## config.mk

```make
export PLATFORM = asap7
export DESIGN_NAME = muldiv32
export DESIGN_NICKNAME = d
export VERILOG_FILES = /design/src/rtl/muldiv32.sv
export SDC_FILE = /design/constraint.sdc
export NUM_CORES = 1
export LEC_CHECK = 0
export BUFFER_PORTS_ARGS = -buffer_cell BUFx3_ASAP7_75t_R
export CAP_MARGIN = 0
export CORE_ASPECT_RATIO = 1.75
export CORE_MARGIN = 1.5
export CORE_UTILIZATION = 50
export CORNER = TC
export CTS_CLUSTER_SIZE = 10
export DETAILED_ROUTE_END_ITERATION = 8
export PLACE_DENSITY_LB_ADDON = 0.15
export RECOVER_POWER = 100
export SLEW_MARGIN = 0
export SYNTH_ARGS = -nofsm -noshare
export SYNTH_HDL_FRONTEND = slang
export SYNTH_SLANG_ARGS = --single-unit
```

## constraint.sdc

```tcl
# times in ps, capacitances in fF
create_clock -name clk -period 1531 [get_ports clk]
set_input_delay 229.65 -clock clk [delete_from_list [all_inputs] [get_ports clk]]
set_output_delay 229.65 -clock clk [all_outputs]
set_load 1 [all_outputs]
```

## src/rtl/muldiv32.sv

```systemverilog
// Iterative multiply/divide unit: MULT/MULTU/DIV/DIVU over a fixed 33-edge latency.
// Magnitudes are processed unsigned; signs are applied in the FIX cycle.
module muldiv32 #(
    parameter int WIDTH = 32
) (
    input  logic             clk,
    input  logic             rst,
    input  logic             start,
    input  logic [1:0]       op,
    input  logic [WIDTH-1:0] A,
    input  logic [WIDTH-1:0] B,
    output logic             busy,
    output logic             done,
    output logic             div_zero,
    output logic [WIDTH-1:0] hi,
    output logic [WIDTH-1:0] lo
);

    localparam int CW = $clog2(WIDTH);

    typedef enum logic [1:0] {
        IDLE,
        RUN,
        FIX
    } state_t;

    state_t              state;
    logic [CW-1:0]       cnt;
    logic [2*WIDTH-1:0]  p;
    logic [WIDTH-1:0]    mb;
    logic                isdiv;
    logic                negq;
    logic                negr;
    logic                bz;

    logic                sgn;
    logic [WIDTH-1:0]    a_abs;
    logic [WIDTH-1:0]    b_abs;
    logic [WIDTH:0]      msum;
    logic [WIDTH:0]      rsh;
    logic [WIDTH:0]      dif;
    logic                ge;
    logic [2*WIDTH-1:0]  step_nxt;
    logic [2*WIDTH-1:0]  pneg;
    logic [WIDTH-1:0]    qv;
    logic [WIDTH-1:0]    rv;
    logic [WIDTH-1:0]    fix_hi;
    logic [WIDTH-1:0]    fix_lo;

    always_comb begin
        sgn   = ~op[0];
        a_abs = (sgn && A[WIDTH-1]) ? -A : A;
        b_abs = (sgn && B[WIDTH-1]) ? -B : B;
    end

    // p holds {partial product, multiplier} for MUL and {remainder, dividend/quotient} for DIV
    always_comb begin
        msum = {1'b0, p[2*WIDTH-1:WIDTH]} + {1'b0, (p[0] ? mb : {WIDTH{1'b0}})};
        rsh  = {p[2*WIDTH-1:WIDTH], p[WIDTH-1]};
        dif  = rsh - {1'b0, mb};
        ge   = ~dif[WIDTH] | bz;
        if (isdiv) begin
            step_nxt = {(ge ? dif[WIDTH-1:0] : rsh[WIDTH-1:0]), p[WIDTH-2:0], ge};
        end else begin
            step_nxt = {msum, p[WIDTH-1:1]};
        end
    end

    always_comb begin
        pneg = -p;
        qv   = p[WIDTH-1:0];
        rv   = p[2*WIDTH-1:WIDTH];
        if (isdiv) begin
            fix_lo = bz ? {WIDTH{1'b1}} : (negq ? -qv : qv);
            fix_hi = negr ? -rv : rv;
        end else begin
            {fix_hi, fix_lo} = negq ? pneg : p;
        end
    end

    always_ff @(posedge clk) begin
        if (rst) begin
            state    <= IDLE;
            cnt      <= '0;
            p        <= '0;
            mb       <= '0;
            isdiv    <= 1'b0;
            negq     <= 1'b0;
            negr     <= 1'b0;
            bz       <= 1'b0;
            busy     <= 1'b0;
            done     <= 1'b0;
            div_zero <= 1'b0;
            hi       <= '0;
            lo       <= '0;
        end else begin
            done <= 1'b0;
            unique case (state)
                IDLE: begin
                    if (start) begin
                        p        <= {{WIDTH{1'b0}}, a_abs};
                        mb       <= b_abs;
                        isdiv    <= op[1];
                        negq     <= sgn & (A[WIDTH-1] ^ B[WIDTH-1]);
                        negr     <= sgn & A[WIDTH-1];
                        bz       <= (B == '0);
                        cnt      <= '0;
                        busy     <= 1'b1;
                        div_zero <= 1'b0;
                        state    <= RUN;
                    end
                end
                RUN: begin
                    p   <= step_nxt;
                    cnt <= cnt + 1'b1;
                    if (cnt == CW'(WIDTH - 1)) begin
                        state <= FIX;
                    end
                end
                FIX: begin
                    hi       <= fix_hi;
                    lo       <= fix_lo;
                    div_zero <= isdiv & bz;
                    done     <= 1'b1;
                    busy     <= 1'b0;
                    state    <= IDLE;
                end
                default: begin
                    state <= IDLE;
                    busy  <= 1'b0;
                end
            endcase
        end
    end

endmodule

```

**After elaboration in Yosys (flattened, before gate mapping)**

Index checks and enable logic that the tools add are counted.

- Bitwise logic cells: 8
- Mux-type cells: 23
- $add $sub $neg: 8
- Reductions and logical operators: 11
- Equality and inequality tests: 5

Operator list:

| kind | count |
|---|---|
| 2-to-1 mux 32 bit | 9 |
| 2-to-1 mux 64 bit | 3 |
| negator 32 bit | 4 |
| case mux 64 bit (2 select lines) | 1 |
| negator 64 bit | 1 |
| adder 32 x 32 -> 33 bit | 1 |
| subtractor 33 x 32 -> 33 bit | 1 |
| logical NOT 32 bit | 1 |
| case mux 5 bit (2 select lines) | 1 |
| AND reduction 2 bit | 5 |
| adder 5 x 1 -> 5 bit (second input constant) | 1 |
| == test 5 bit (second input constant) | 1 |
| 2-to-1 mux 5 bit | 1 |
| 2-to-1 mux 2 bit | 2 |
| != test 2 bit (second input constant) | 2 |
| case mux 1 bit (2 select lines) | 2 |
| case mux 2 bit (2 select lines) | 1 |
| nonzero test 2 bit | 2 |
| AND 1 bit | 3 |
| 2-to-1 mux 1 bit | 3 |
| inverter 1 bit | 3 |
| == test 2 x 1 -> 1 bit (second input constant) | 1 |
| == test 2 bit (second input constant) | 1 |
| logical AND 1 bit | 2 |
| other kinds (3) | 3 |

- Output and inout port bits: 67
- Input bits: 69
- Register bits: 174
- Logic and storage cells: 68

**Longest topological paths before layout**

Gate-level depths: netlist (run 1).

- Word-level depth: 6
- Depth in mapped cells: 18
- Mapped depth without buffers: 14

**Worst setup path before layout (run 1)**

No wires, ideal clock.

- Path kind: input port to flip-flop
- Start: input port B[4]
- End: register mb[31]
- Required time: 1510.6 ps
- Stages: 12
- Arrival time: 723.8 ps
- Setup time: 20.4 ps
- Path buffers: 0
- Path slack: 786.7 ps
- Cell sequence: OR5x1 OR4x1 OR5x1 OR3x1 OR5x1 OR4x1 OR3x1 OR2x2 OR3x1 OR3x1 OAI21x1 AO32x1

- Word-level cells in the longest chain between the ends: 2

RTL lines:

| item | line | source |
|---|---|---|
| start: declaration | 11 | `input logic [WIDTH-1:0] B,` |
| negator 32 bit | 53 | `b_abs = (sgn && B[WIDTH-1]) ? -B : B;` |
| 2-to-1 mux 32 bit | 53 |  |
| end signal: assignment | 102 | `mb <= b_abs;` |
| end: declaration | 30 | `logic [WIDTH-1:0] mb;` |

Every way passes these cells.
A chain may end at the register's enable or synchronous reset.

**Final worst setup path (run 1)**

- Start: input port B[3]
- End: register mb[30]

Same word-level chain as after synthesis.

==> results.txt, run 1 <==
----------------------------------------------------
[Clock network]
  CTS Root Cell ... BUFx8_ASAP7_75t_R
  Clock latency of the later-clocked register in the worst-skew pair ... 83 ps
  Number of sinks handled by clock tree synthesis ... 174
  TritonCTS Buffers ... 17
  Number of buffers on the longest clock path ... 2
  Setup fix buffers added after clock tree synthesis ... 0
  Cts repair resizes ... 0
  Clock-pin transition on the worst setup and hold timing paths ... 15 ps
  CTS tree ... built
  Count of H-tree levels built during CTS ... 4
  # hold bufs at CTS ... 0

[Worst setup path]
  Crit path launch type ... input pin
  Critical path type ... in -> reg
  Largest stage delay on the critical path ... 72 ps
  Chain of cells forming the critical path ... BUFx2 -> OR5x1 -> OR4x1 -> OR5x1 -> OR3x1 -> OR5x1 -> OR4x1 -> OR3x1 -> OR2x2 -> OR3x1 -> NAND2x1 -> XNOR2x2 -> OA211x2
  Worst setup slack for register-to-register paths ... 871 ps
  Critical-path cell with the highest stage delay ... OR5x1_ASAP7_75t_R
  Highest fanout seen on the critical path ... 6
  Sort of element at the end of the critical path ... flop
  CP Data Arrival Time ... 789 ps
  Required arrival time at the worst endpoint ... 1598 ps

[Timing]
  Maximum clock frequency ... 1390 MHz
  Post-route minimum period ... 721 ps
  Final Skew ... 7.64 ps
  Actual transition at the worst max-transition pin ... 288 ps
  Total negative slack ... 0 ps
  Fin. Hold Viols ... 0
  Max-slew headroom ... 0.101
  Worst hold slack ... 67.0 ps
  Final number of setup-violating endpoints ... 0
  Final count of pins violating max slew ... 0
  Unrepaired setup endpoints after global routing ... no
  Share of the clock period used by the worst path after layout ... 0.471
  Final worst slack ... 810 ps

[Routing]
  Routed M2 length ... 2110 um
  DR pass1 iterations ... 4
  Routed length on M3 ... 3660 um
  Final WL ... 6460 um
  WL/cell ... 2.83 um
  Violation count after the first detailed-routing iteration ... 345
  Antenna violation net count after detailed routing ... 0
  Top layer reached by signal wires ... M5
  Wire length on M4 ... 452 um
  Routed via count divided by cell count ... 8.19
  Residual DRC count ... 0
  Via Count ... 18,700

[Floorplan]
  Horizontal die dimension ... 19.6 um
  Std-Cell Rows ... 107
  Total core area ... 479 sq um
  Die outline height ... 32.1 um
  Number of top-level pins ... 136
  Die area ... 629 sq um
  Starting Density ... 0.504

[Logic synthesis]
  Post-Syn Nets ... 2,126
  Post-synthesis instance area ... 242 sq um
  Count of mapped cells out of synthesis ... 2,055
  Count of synthesis-stage warnings from yosys ... 1
  Cell type contributing the most total cell area after synthesis ... DFFHQNx1_ASAP7_75t_R
  Netlist cell types ... 36
  Register area share after synthesis ... 0.210
  Synthesized area per cell ... 0.118 sq um
  Post-synthesis register bit count ... 174
  Primary FF master, synth ... DFFHQNx1_ASAP7_75t_R
  Share of the synthesized area in the top cell type ... 0.210
  Post-synthesis async set-or-reset flop share ... 0
  Cell types with the largest area share after synthesis ... DFFHQNx1_ASAP7_75t_R (21%), XNOR2x2_ASAP7_75t_R (15%), AO21x1_ASAP7_75t_R (8.0%)

[Pwr]
  Total chip power ... 491 uW
  Maximum resistive drop on vdd ... 1.93 mV
  Static leakage ... 249 nW
  PD cells ... 1910 nW/um^2

[Finish]
  Commonest non-fill, non-tap cell in the layout ... AO21x1_ASAP7_75t_R
  Final #Nets ... 2,127
  Area added between synthesis and finish ... 6.33%
  Fraction of layout cells with a size suffix above 1 ... 0.446
  Highest-count cells in the layout ignoring fill and taps ... AO21x1_ASAP7_75t_R (222), XNOR2x2_ASAP7_75t_R (221), INVx1_ASAP7_75t_R (195)
  Antenna diode count ... 0

[Place]
  Number of buffers inserted by port buffering ... 135
  Detailed placement HPWL ... 5000 um
  Pre-CTS setup slack ... 731 ps
  Final weighted congestion in routability-driven placement ... 0.569

[Global route]
  Overall Global Routing Usage ... 0.120
  Total congestion overflow after global routing ... 0
  Wire length of the first global-routing pass ... 9510 um
  Number of global-route vias before repair ... 16,800
  Largest net degree at the start of global routing ... 84

[Run]
  Max-cap check violation count ... 0

[Hold path]
  Class of the worst hold path ... reg -> reg

[Status]
  Run status ... finished clean

----------------------------------------------------
-- synthesized netlist by cell type, drive strengths merged (3+ instances only) --
master	count
INV	196
AND3	96
MAJ	44
AOI21	28
OR4	18
AND5	20
OA31	5
OAI22	11
BUF	166
XNOR2	221
AO221	47
OR5	11
AO22	3
XOR2	34
OA21	123
OA22	5
OAI21	27
AO32	23
OR2	71
DFFHQN	174
NOR3	3
OA211	103
AO222	9
NAND2	84
AO21	222
NAND3	4
AOI211	15
AND2	120
OR3	67
NOR2	68
AND4	27
-- critical path, delay by kind of cell --
kind,cells,cell delay (ps)
and+or+nand+nor,10,467
AOI/OAI and AO/OA,1,30
buffers and inverters,1,18
xor gates and xnor gates,1,39
-- through the flow --
| stage | instance area [sq um] | cells | util |
|---|---|---|---|
| floorplan | 242 | 2055 | - |
| global placement | 249 | 2251 | 0.520 |
| detailed placement | 249 | 2251 | 0.520 |
| CTS | 258 | 2283 | 0.539 |
| global route | 257 | 2283 | 0.536 |
| finish | 257 | 2283 | 0.536 |
-- report_power, final --
| part | internal (mW) | switching [mW] |
|---|---|---|
| clock | 0.0935 | 0.0699 |
| combinational | 0.0894 | 0.0747 |
| sequential | 0.144 | 0.0190 |
-- registers in the layout, summed over array words and instances (netlist names), 2 cells and up --
register and count:
cnt 5, hi 32, lo 32, mb 32, p 64, state 2
-- layer usage --
layer / vias to the layer above / GRT usage
M1: 7159 / -
M2: 10400 / 0.232
M3: 981 / 0.287
M4: 118 / 0.0181
M5: 0 / 0.0357
M6: 0 / 0
M7: - / 0
-- final cells by class --
type	count	area (sq um)
Clock buffer	19	6.18
Clock inverter	13	3.02
Fill cell	2704	222
Inverter	196	8.59
Multi-Input combinational cell	1519	170
Sequential cell	174	50.8
Tap cell	214	6.24
Timing Repair Buffer	148	11.9
-- logic make-up after synthesis --
| group | synth area share |
|---|---|
| buf+inv | 0.0856 |
| simple gates | 0.222 |
| xor+xnor | 0.169 |
| fa+ha+maj | 0.0256 |
| flops | 0.210 |
| compound gates | 0.288 |
-- final timing paths --
| kind | startpoint | to | depth (start not counted) |
|---|---|---|---|
| setup / recovery | B[3] | mb[30] | 13 |
| hold / removal | cnt[4] | state[1] | 2 |
| setup reg to reg | p[41] | p[44] | 12 |
| hold reg to reg | cnt[4] | state[1] | 2 |
(Power assumes the default switching activity.)
==> inputs of run 2 (changes only) <==
Clock period 1531 ps to 630 ps, I/O delays scaled along.
==> run 2 against run 1 <==
Against the previous run: sequential power increased by 140%; clock skew increased by 1.9 ps; highest routed layer unchanged; global-route usage increased by 0.16 points; count of clock-buffer cells in the layout increased by 2; via count increased by 0.52%; worst hold slack got worse by 32 ps; final cell count increased by 1.5%; setup slack got worse by 740 ps.
==> results.txt, run 2 (synthesis results as in run 1) <==
----------------------------------------------------
[Worst setup path]
  Critical path type ... reg -> reg (was in -> reg)
  Required arrival time at the worst endpoint ... 691 ps (was 1598 ps)
  Sort of element at the end of the critical path ... flop (unchanged)
  Critical-path cell with the highest stage delay ... DFFHQNx1_ASAP7_75t_R (was OR5x1_ASAP7_75t_R)
  Highest fanout seen on the critical path ... 21 (was 6)
  Chain of cells forming the critical path ... INVx1 -> AND2x2 -> FAx1 -> AO21x1 -> OA211x2 -> OA21x2 -> OA21x2 -> AOI21x1 -> AO21x1 -> AND2x2 -> BUFx2 -> NOR2x1 -> AO221x1 -> OAI22x1 (was BUFx2 -> OR5x1 -> OR4x1 -> OR5x1 -> OR3x1 -> OR5x1 -> OR4x1 -> OR3x1 -> OR2x2 -> OR3x1 -> NAND2x1 -> XNOR2x2 -> OA211x2)
  CP Data Arrival Time ... 618 ps (was 789 ps)
  Crit path launch type ... flop (was input pin)
  Kind of cell adding the most delay to the critical path ... compound AO/OA/AOI/OAI gates (was simple AND/OR/NAND/NOR gates)
  Critical path buffer and inverter count ... 2 (was 1)
  Largest stage delay on the critical path ... 63 ps (was 72 ps)

[Timing]
  Fin. Hold Viols ... 0 (unchanged)
  Final worst slack ... 72.6 ps (was 810 ps)
  Unrepaired setup endpoints after global routing ... no (unchanged)
  Share of the clock period used by the worst path after layout ... 0.885
  Final count of pins violating max slew ... 0 (unchanged)
  Final Skew ... 9.51 ps (was 7.64 ps)
  Total negative slack ... 0 ps (unchanged)
  Final number of setup-violating endpoints ... 0 (unchanged)
  Post-route minimum period ... 557 ps
  Max-slew headroom ... 0.339 (was 0.101)
  Maximum clock frequency ... 1790 MHz
  Actual transition at the worst max-transition pin ... 211 ps (was 288 ps)

[Status]
  Run status ... finished clean (unchanged)

[Global route]
  Largest net degree at the start of global routing ... 84 (unchanged)
  Overall Global Routing Usage ... 0.122 (was 0.120)
  Wire length of the first global-routing pass ... 9610 um (was 9510 um)
  Number of global-route vias before repair ... 16,900 (was 16,800)
  Total congestion overflow after global routing ... 0 (unchanged)

[Place]
  Instance count after placement with tap cells included ... 2,285 (was 2,251)
  Final weighted congestion in routability-driven placement ... 0.574 (was 0.569)
  Number of buffers inserted by port buffering ... 135 (unchanged)
  Detailed placement HPWL ... 5100 um (was 5000 um)
  Pre-CTS setup slack ... 10.4 ps (was 731 ps)

[Floorplan]
  Total core area ... 479 sq um (unchanged)
  Horizontal die dimension ... 19.6 um (unchanged)
  Std-Cell Rows ... 107 (unchanged)
  Number of top-level pins ... 136 (unchanged)
  Die outline height ... 32.1 um (unchanged)
  Die area ... 629 sq um (unchanged)
  Starting Density ... 0.504 (unchanged)

[Clock network]
  Number of sinks handled by clock tree synthesis ... 174 (unchanged)
  Clock-pin transition on the worst setup and hold timing paths ... 16 ps (was 15 ps)
  TritonCTS Buffers ... 17 (unchanged)
  Cts repair resizes ... 0 (unchanged)
  Setup fix buffers added after clock tree synthesis ... 0 (unchanged)
  Count of H-tree levels built during CTS ... 4 (unchanged)
  CTS Root Cell ... BUFx8_ASAP7_75t_R (unchanged)
  # hold bufs at CTS ... 0 (unchanged)
  CTS tree ... built (unchanged)
  Clock latency of the later-clocked register in the worst-skew pair ... 85 ps (was 83 ps)
  Number of buffers on the longest clock path ... 2 (unchanged)

[Finish]
  Commonest non-fill, non-tap cell in the layout ... AO21x1_ASAP7_75t_R (unchanged)
  Reg with most FFs ... p (unchanged)
  Fillcell total ... 2,698 (was 2,704)
  Antenna diode count ... 0 (unchanged)
  Number of standard cells in the final layout excluding fillers ... 2,317 (was 2,283)
  Post-layout utilization of the core ... 0.541 (was 0.536)
  Fraction of layout cells with a size suffix above 1 ... 0.456 (was 0.446)
  Highest-count cells in the layout ignoring fill and taps ... AO21x1_ASAP7_75t_R (222), XNOR2x2_ASAP7_75t_R (221), INVx1_ASAP7_75t_R (194) (was AO21x1_ASAP7_75t_R (222), XNOR2x2_ASAP7_75t_R (221), INVx1_ASAP7_75t_R (195))
  Area added between synthesis and finish ... 7.25% (was 6.33%)
  Final #Nets ... 2,161 (was 2,127)
  Flip-flop count of the largest register after layout ... 64 (unchanged)

[Routing]
  Violation count after the first detailed-routing iteration ... 391 (was 345)
  Residual DRC count ... 0 (unchanged)
  Antenna violation net count after detailed routing ... 0 (unchanged)
  WL/cell ... 2.81 um (was 2.83 um)
  Routed via count divided by cell count ... 8.11 (was 8.19)
  Via Count ... 18,800 (was 18,700)
  Final WL ... 6520 um (was 6460 um)
  DR pass1 iterations ... 5 (was 4)

[Pwr]
  Maximum resistive drop on vdd ... 3.48 mV (was 1.93 mV)
  Static leakage ... 255 nW (was 249 nW)
  PD cells ... 4620 nW/um^2 (was 1910 nW/um^2)

[Run]
  Max-cap check violation count ... 0 (unchanged)

[Hold path]
  Class of the worst hold path ... in -> reg (was reg -> reg)

----------------------------------------------------
run 2: cell types whose count changed in the layout (fill, tap and decap cells not counted), sizes merged:
cell	previous run	this run
BUF	167	203
CKINVDC	7	3
INV	202	204
run 2: layout make-up:
type	count	area (sq um)	area share
flip-flops and latches	174	50.8	0.196
clock buffers	21	6.50	0.0251
repair buffers	182	14.9	0.0575
multi-input cells	1519	170	0.657
inverters	196	8.60	0.0332
clock inverters	11	1.90	0.00731
well taps	214	6.24	0.0241
run 2: layer usage:
layer  GRT usage  up-vias  part of all wire  wire length, um
M1             -     7227                 -                -
M2         0.230    10500              0.32             2100
M3         0.291      957              0.57             3700
M4        0.0244      122             0.074              485
M5        0.0352        0             0.036              232
M6             0        0                 0                0
M7             0        -                 0                0
run 2: worst paths after layout:
path / from / to / slack, ps / depth (start not counted)
hold / removal: B[31] / bz / 35 / 2
setup / recovery: mb[0] / p[53] / 73 / 14
hold reg to reg: cnt[4] / state[1] / 59 / 2
setup reg to reg: mb[0] / p[53] / 73 / 14
run 2: metrics by stage:
step | power, mW | hold slack [ps] | cell area [sq um]
6_report | 1.20 | 35.3 | 259
5_1_grt | 1.22 | 31.2 | 259
4_1_cts | 1.20 | 30.1 | 260
3_5_place_dp | 0.807 | 65.1 | 252
3_3_place_gp | 0.804 | 65.0 | 252
2_1_floorplan | 0.750 | 60.2 | 242
run 2: worst register-to-register path, stage by stage, from the launching register on:
cell and delay [ps]:
DFFHQNx1_ASAP7_75t_R 63, INVx1_ASAP7_75t_R 26, AND2x2_ASAP7_75t_R 26, FAx1_ASAP7_75t_R 28, AO21x1_ASAP7_75t_R 32, OA211x2_ASAP7_75t_R 40
OA21x2_ASAP7_75t_R 30, OA21x2_ASAP7_75t_R 37, AOI21x1_ASAP7_75t_R 25, AO21x1_ASAP7_75t_R 26, AND2x2_ASAP7_75t_R 63, BUFx2_ASAP7_75t_R 62
NOR2x1_ASAP7_75t_R 23, AO221x1_ASAP7_75t_R 39, OAI22x1_ASAP7_75t_R 15
run 2: power by group:
| group | total, mW | internal, mW | switching (mW) |
|---|---|---|---|
| registers | 0.390 | 0.351 | 0.0390 |
| logic | 0.410 | 0.220 | 0.190 |
| clock network | 0.397 | 0.234 | 0.164 |
| total | 1.20 | 0.805 | 0.392 |
==> inputs of run 3 (changes only) <==
Settings changed: ABC_AREA set to 1.
==> run 3 against run 2 <==
Against the previous run: count of clock-buffer cells in the layout fell by 2; non-clock buffer count fell by 24; global-route usage rose by 0.69 points; final cell count rose by 19%; clock skew rose by 3.3 ps; critical path type unchanged; largest power group unchanged.
==> results.txt, run 3 <==
----------------------------------------------------
[Pwr]
  Static leakage ... 265 nW (was 255 nW)
  PD cells ... 4410 nW/um^2 (was 4620 nW/um^2)
  Maximum resistive drop on vdd ... 2.53 mV (was 3.48 mV)

[Hold path]
  Class of the worst hold path ... in -> reg (unchanged)

[Place]
  Final weighted congestion in routability-driven placement ... 0.664 (was 0.574)
  Detailed placement HPWL ... 6070 um (was 5100 um)
  Number of buffers inserted by port buffering ... 135 (unchanged)

[Global route]
  Largest net degree at the start of global routing ... 68 (was 84)
  Global routing M2 resource utilization ... 0.231 (was 0.230)
  Number of global-route vias before repair ... 20,000 (was 16,900)
  M3 GRT Util ... 0.318 (was 0.291)
  GRT M4 Usage ... 0.0238 (was 0.0244)
  Peak-usage layer in the global routing report ... M3 (unchanged)
  Wire length of the first global-routing pass ... 11,200 um (was 9610 um)
  Total congestion overflow after global routing ... 0 (unchanged)
  Overall Global Routing Usage ... 0.129 (was 0.122)

[Logic synthesis]
  Synthesized area per cell ... 0.109 sq um (was 0.118 sq um)
  Post-synthesis instance area ... 269 sq um (was 242 sq um)
  Cell types with the largest area share after synthesis ... DFFHQNx1_ASAP7_75t_R (19%), AO21x1_ASAP7_75t_R (9.2%), OAI21x1_ASAP7_75t_R (9.0%) (was DFFHQNx1_ASAP7_75t_R (21%), XNOR2x2_ASAP7_75t_R (15%), AO21x1_ASAP7_75t_R (8.0%))
  Netlist cell types ... 42 (was 36)
  Register area share after synthesis ... 0.189 (was 0.210)
  Share of the synthesized area in the top cell type ... 0.189 (was 0.210)
  Count of synthesis-stage warnings from yosys ... 1 (unchanged)
  Cell type contributing the most total cell area after synthesis ... DFFHQNx1_ASAP7_75t_R (unchanged)
  Primary FF master, synth ... DFFHQNx1_ASAP7_75t_R (unchanged)
  Count of mapped cells out of synthesis ... 2,461 (was 2,055)
  Most frequent cell after synthesis ... INVx1_ASAP7_75t_R (was AO21x1_ASAP7_75t_R)
  Commonest cells in the netlist ... INVx1_ASAP7_75t_R (331), AO21x1_ASAP7_75t_R (283), NAND2x1_ASAP7_75t_R (232) (was AO21x1_ASAP7_75t_R (222), XNOR2x2_ASAP7_75t_R (221), INVx1_ASAP7_75t_R (196))
  Post-synthesis register bit count ... 174 (unchanged)
  Post-Syn Nets ... 2,532 (was 2,126)
  Post-synthesis async set-or-reset flop share ... 0 (unchanged)

[Worst setup path]
  Critical path type ... reg -> reg (unchanged)
  Highest fanout seen on the critical path ... 20 (was 21)
  Crit path launch type ... flop (unchanged)
  Sort of element at the end of the critical path ... flop (unchanged)
  CP Data Arrival Time ... 579 ps (was 618 ps)
  Required arrival time at the worst endpoint ... 688 ps (was 691 ps)

[Timing]
  Post-route minimum period ... 521 ps (was 557 ps)
  Max-slew headroom ... 0.170 (was 0.339)
  Share of the clock period used by the worst path after layout ... 0.827 (was 0.885)
  Actual transition at the worst max-transition pin ... 266 ps (was 211 ps)
  Total negative slack ... 0 ps (unchanged)
  Unrepaired setup endpoints after global routing ... no (unchanged)
  Fin. Hold Viols ... 0 (unchanged)
  Final count of pins violating max slew ... 0 (unchanged)
  Worst hold slack ... 28.4 ps (was 35.3 ps)
  Final Skew ... 12.8 ps (was 9.51 ps)
  Final number of setup-violating endpoints ... 0 (unchanged)
  Maximum clock frequency ... 1920 MHz (was 1790 MHz)

[Floorplan]
  Number of top-level pins ... 136 (unchanged)
  Die area ... 692 sq um (was 629 sq um)
  Total core area ... 534 sq um (was 479 sq um)
  Std-Cell Rows ... 113 (was 107)
  Die outline height ... 33.7 um (was 32.1 um)
  Starting Density ... 0.504 (about the same)
  Horizontal die dimension ... 20.5 um (was 19.6 um)

[Finish]
  Antenna diode count ... 0 (unchanged)
  Highest-count cells in the layout ignoring fill and taps ... INVx1_ASAP7_75t_R (328), AO21x1_ASAP7_75t_R (283), NAND2x1_ASAP7_75t_R (232) (was AO21x1_ASAP7_75t_R (222), XNOR2x2_ASAP7_75t_R (221), INVx1_ASAP7_75t_R (194))
  Reg with most FFs ... p (unchanged)
  Fraction of layout cells with a size suffix above 1 ... 0.277 (was 0.456)
  Area added between synthesis and finish ... 6.31% (was 7.25%)
  Commonest non-fill, non-tap cell in the layout ... INVx1_ASAP7_75t_R (was AO21x1_ASAP7_75t_R)
  Fillcell total ... 3,054 (was 2,698)
  Final #Nets ... 2,580 (was 2,161)
  Flip-flop count of the largest register after layout ... 64 (unchanged)

[Clock network]
  CTS Root Cell ... BUFx8_ASAP7_75t_R (unchanged)
  Clock-pin transition on the worst setup and hold timing paths ... 16 ps (about the same)
  # hold bufs at CTS ... 0 (unchanged)
  TritonCTS Buffers ... 17 (unchanged)
  CTS tree ... built (unchanged)
  Count of H-tree levels built during CTS ... 4 (unchanged)
  Number of buffers on the longest clock path ... 2 (unchanged)
  Clock latency of the later-clocked register in the worst-skew pair ... 86 ps (was 85 ps)
  Setup fix buffers added after clock tree synthesis ... 0 (unchanged)
  Number of sinks handled by clock tree synthesis ... 174 (unchanged)
  Cts repair resizes ... 0 (unchanged)

[Routing]
  Violation count after the first detailed-routing iteration ... 316 (was 391)
  Final WL ... 7560 um (was 6520 um)
  WL/cell ... 2.75 um (was 2.81 um)
  Routed via count divided by cell count ... 7.76 (was 8.11)
  DR pass1 iterations ... 4 (was 5)
  Via Count ... 21,300 (was 18,800)
  Antenna violation net count after detailed routing ... 0 (unchanged)
  Residual DRC count ... 0 (unchanged)

[Run]
  Max-cap check violation count ... 0 (unchanged)

[Status]
  Run status ... finished clean (unchanged)

----------------------------------------------------
## run 3: cells by family (layout without fill, tap and decap cells)
| logic type | count (synthesis) | in the layout | share of synthesized area |
|---|---|---|---|
| fa+ha+maj | 2 | 2 | 0.00152 |
| xor+xnor | 158 | 158 | 0.0942 |
| simple gates | 767 | 767 | 0.265 |
| flops | 174 | 174 | 0.189 |
| buf+inv | 467 | 528 | 0.0974 |
| compound gates | 893 | 893 | 0.354 |
## run 3: worst paths after layout
check,start,endpoint,slack [ps],cells after the start
min,B[29],mb[29],28,3
max,p[31],p[48],109,16
max reg2reg,p[31],p[48],109,16
min reg2reg,cnt[4],state[1],59,2
## run 3: area by class of cell
| cell class | count | area [sq um] | area share |
|---|---|---|---|
| inverter | 338 | 14.9 | 0.0522 |
| timing repair buffer | 158 | 12.7 | 0.0445 |
| multi-input combinational | 1820 | 192 | 0.671 |
| clock buffer | 19 | 5.95 | 0.0208 |
| tap | 226 | 6.59 | 0.0230 |
| clock inverter | 13 | 3.05 | 0.0107 |
| sequential | 174 | 50.8 | 0.177 |
## run 3: power by group
group / switching [mW] / total, mW / internal, mW / leakage (nW)
clock network: 0.178 / 0.399 / 0.221 / 11.9
registers: 0.0351 / 0.383 / 0.347 / 38.7
logic: 0.272 / 0.480 / 0.208 / 214
total: 0.485 / 1.26 / 0.776 / 265
## run 3: metrics by stage
step / setup slack [ps] / cells / power, mW / area [sq um] / utilization
floorplan: 215 / 2461 / 0.809 / 269 / -
global placement: 150 / 2716 / 0.868 / 278 / 0.521
detailed placement: 144 / 2716 / 0.870 / 278 / 0.521
CTS: 131 / 2748 / 1.26 / 287 / 0.538
global route: 90.5 / 2748 / 1.29 / 286 / 0.536
finish: 109 / 2748 / 1.26 / 286 / 0.536
## run 3: critical path, cell delays in order, from the launching register on
cell and delay, ps:
DFFHQNx1_ASAP7_75t_R 79, NAND2x1_ASAP7_75t_R 33, INVx1_ASAP7_75t_R 20, FAx1_ASAP7_75t_R 44
INVx1_ASAP7_75t_R 20, NOR2x1_ASAP7_75t_R 15, OAI21x1_ASAP7_75t_R 13, OAI21x1_ASAP7_75t_R 27
AOI21x1_ASAP7_75t_R 34, OAI21x1_ASAP7_75t_R 22, AOI21x1_ASAP7_75t_R 22, NAND2x2_ASAP7_75t_R 18
BUFx2_ASAP7_75t_R 68, NAND2x1_ASAP7_75t_R 26, OAI21x1_ASAP7_75t_R 14, NOR2x1_ASAP7_75t_R 20
OAI21x1_ASAP7_75t_R 14
## run 3: metal layers
| layer | up-vias | routed length, um |
|---|---|---|
| M7 | - | 0 |
| M6 | 0 | 0 |
| M5 | 0 | 313 |
| M4 | 153 | 544 |
| M3 | 1099 | 4380 |
| M2 | 11900 | 2330 |
| M1 | 8172 | - |
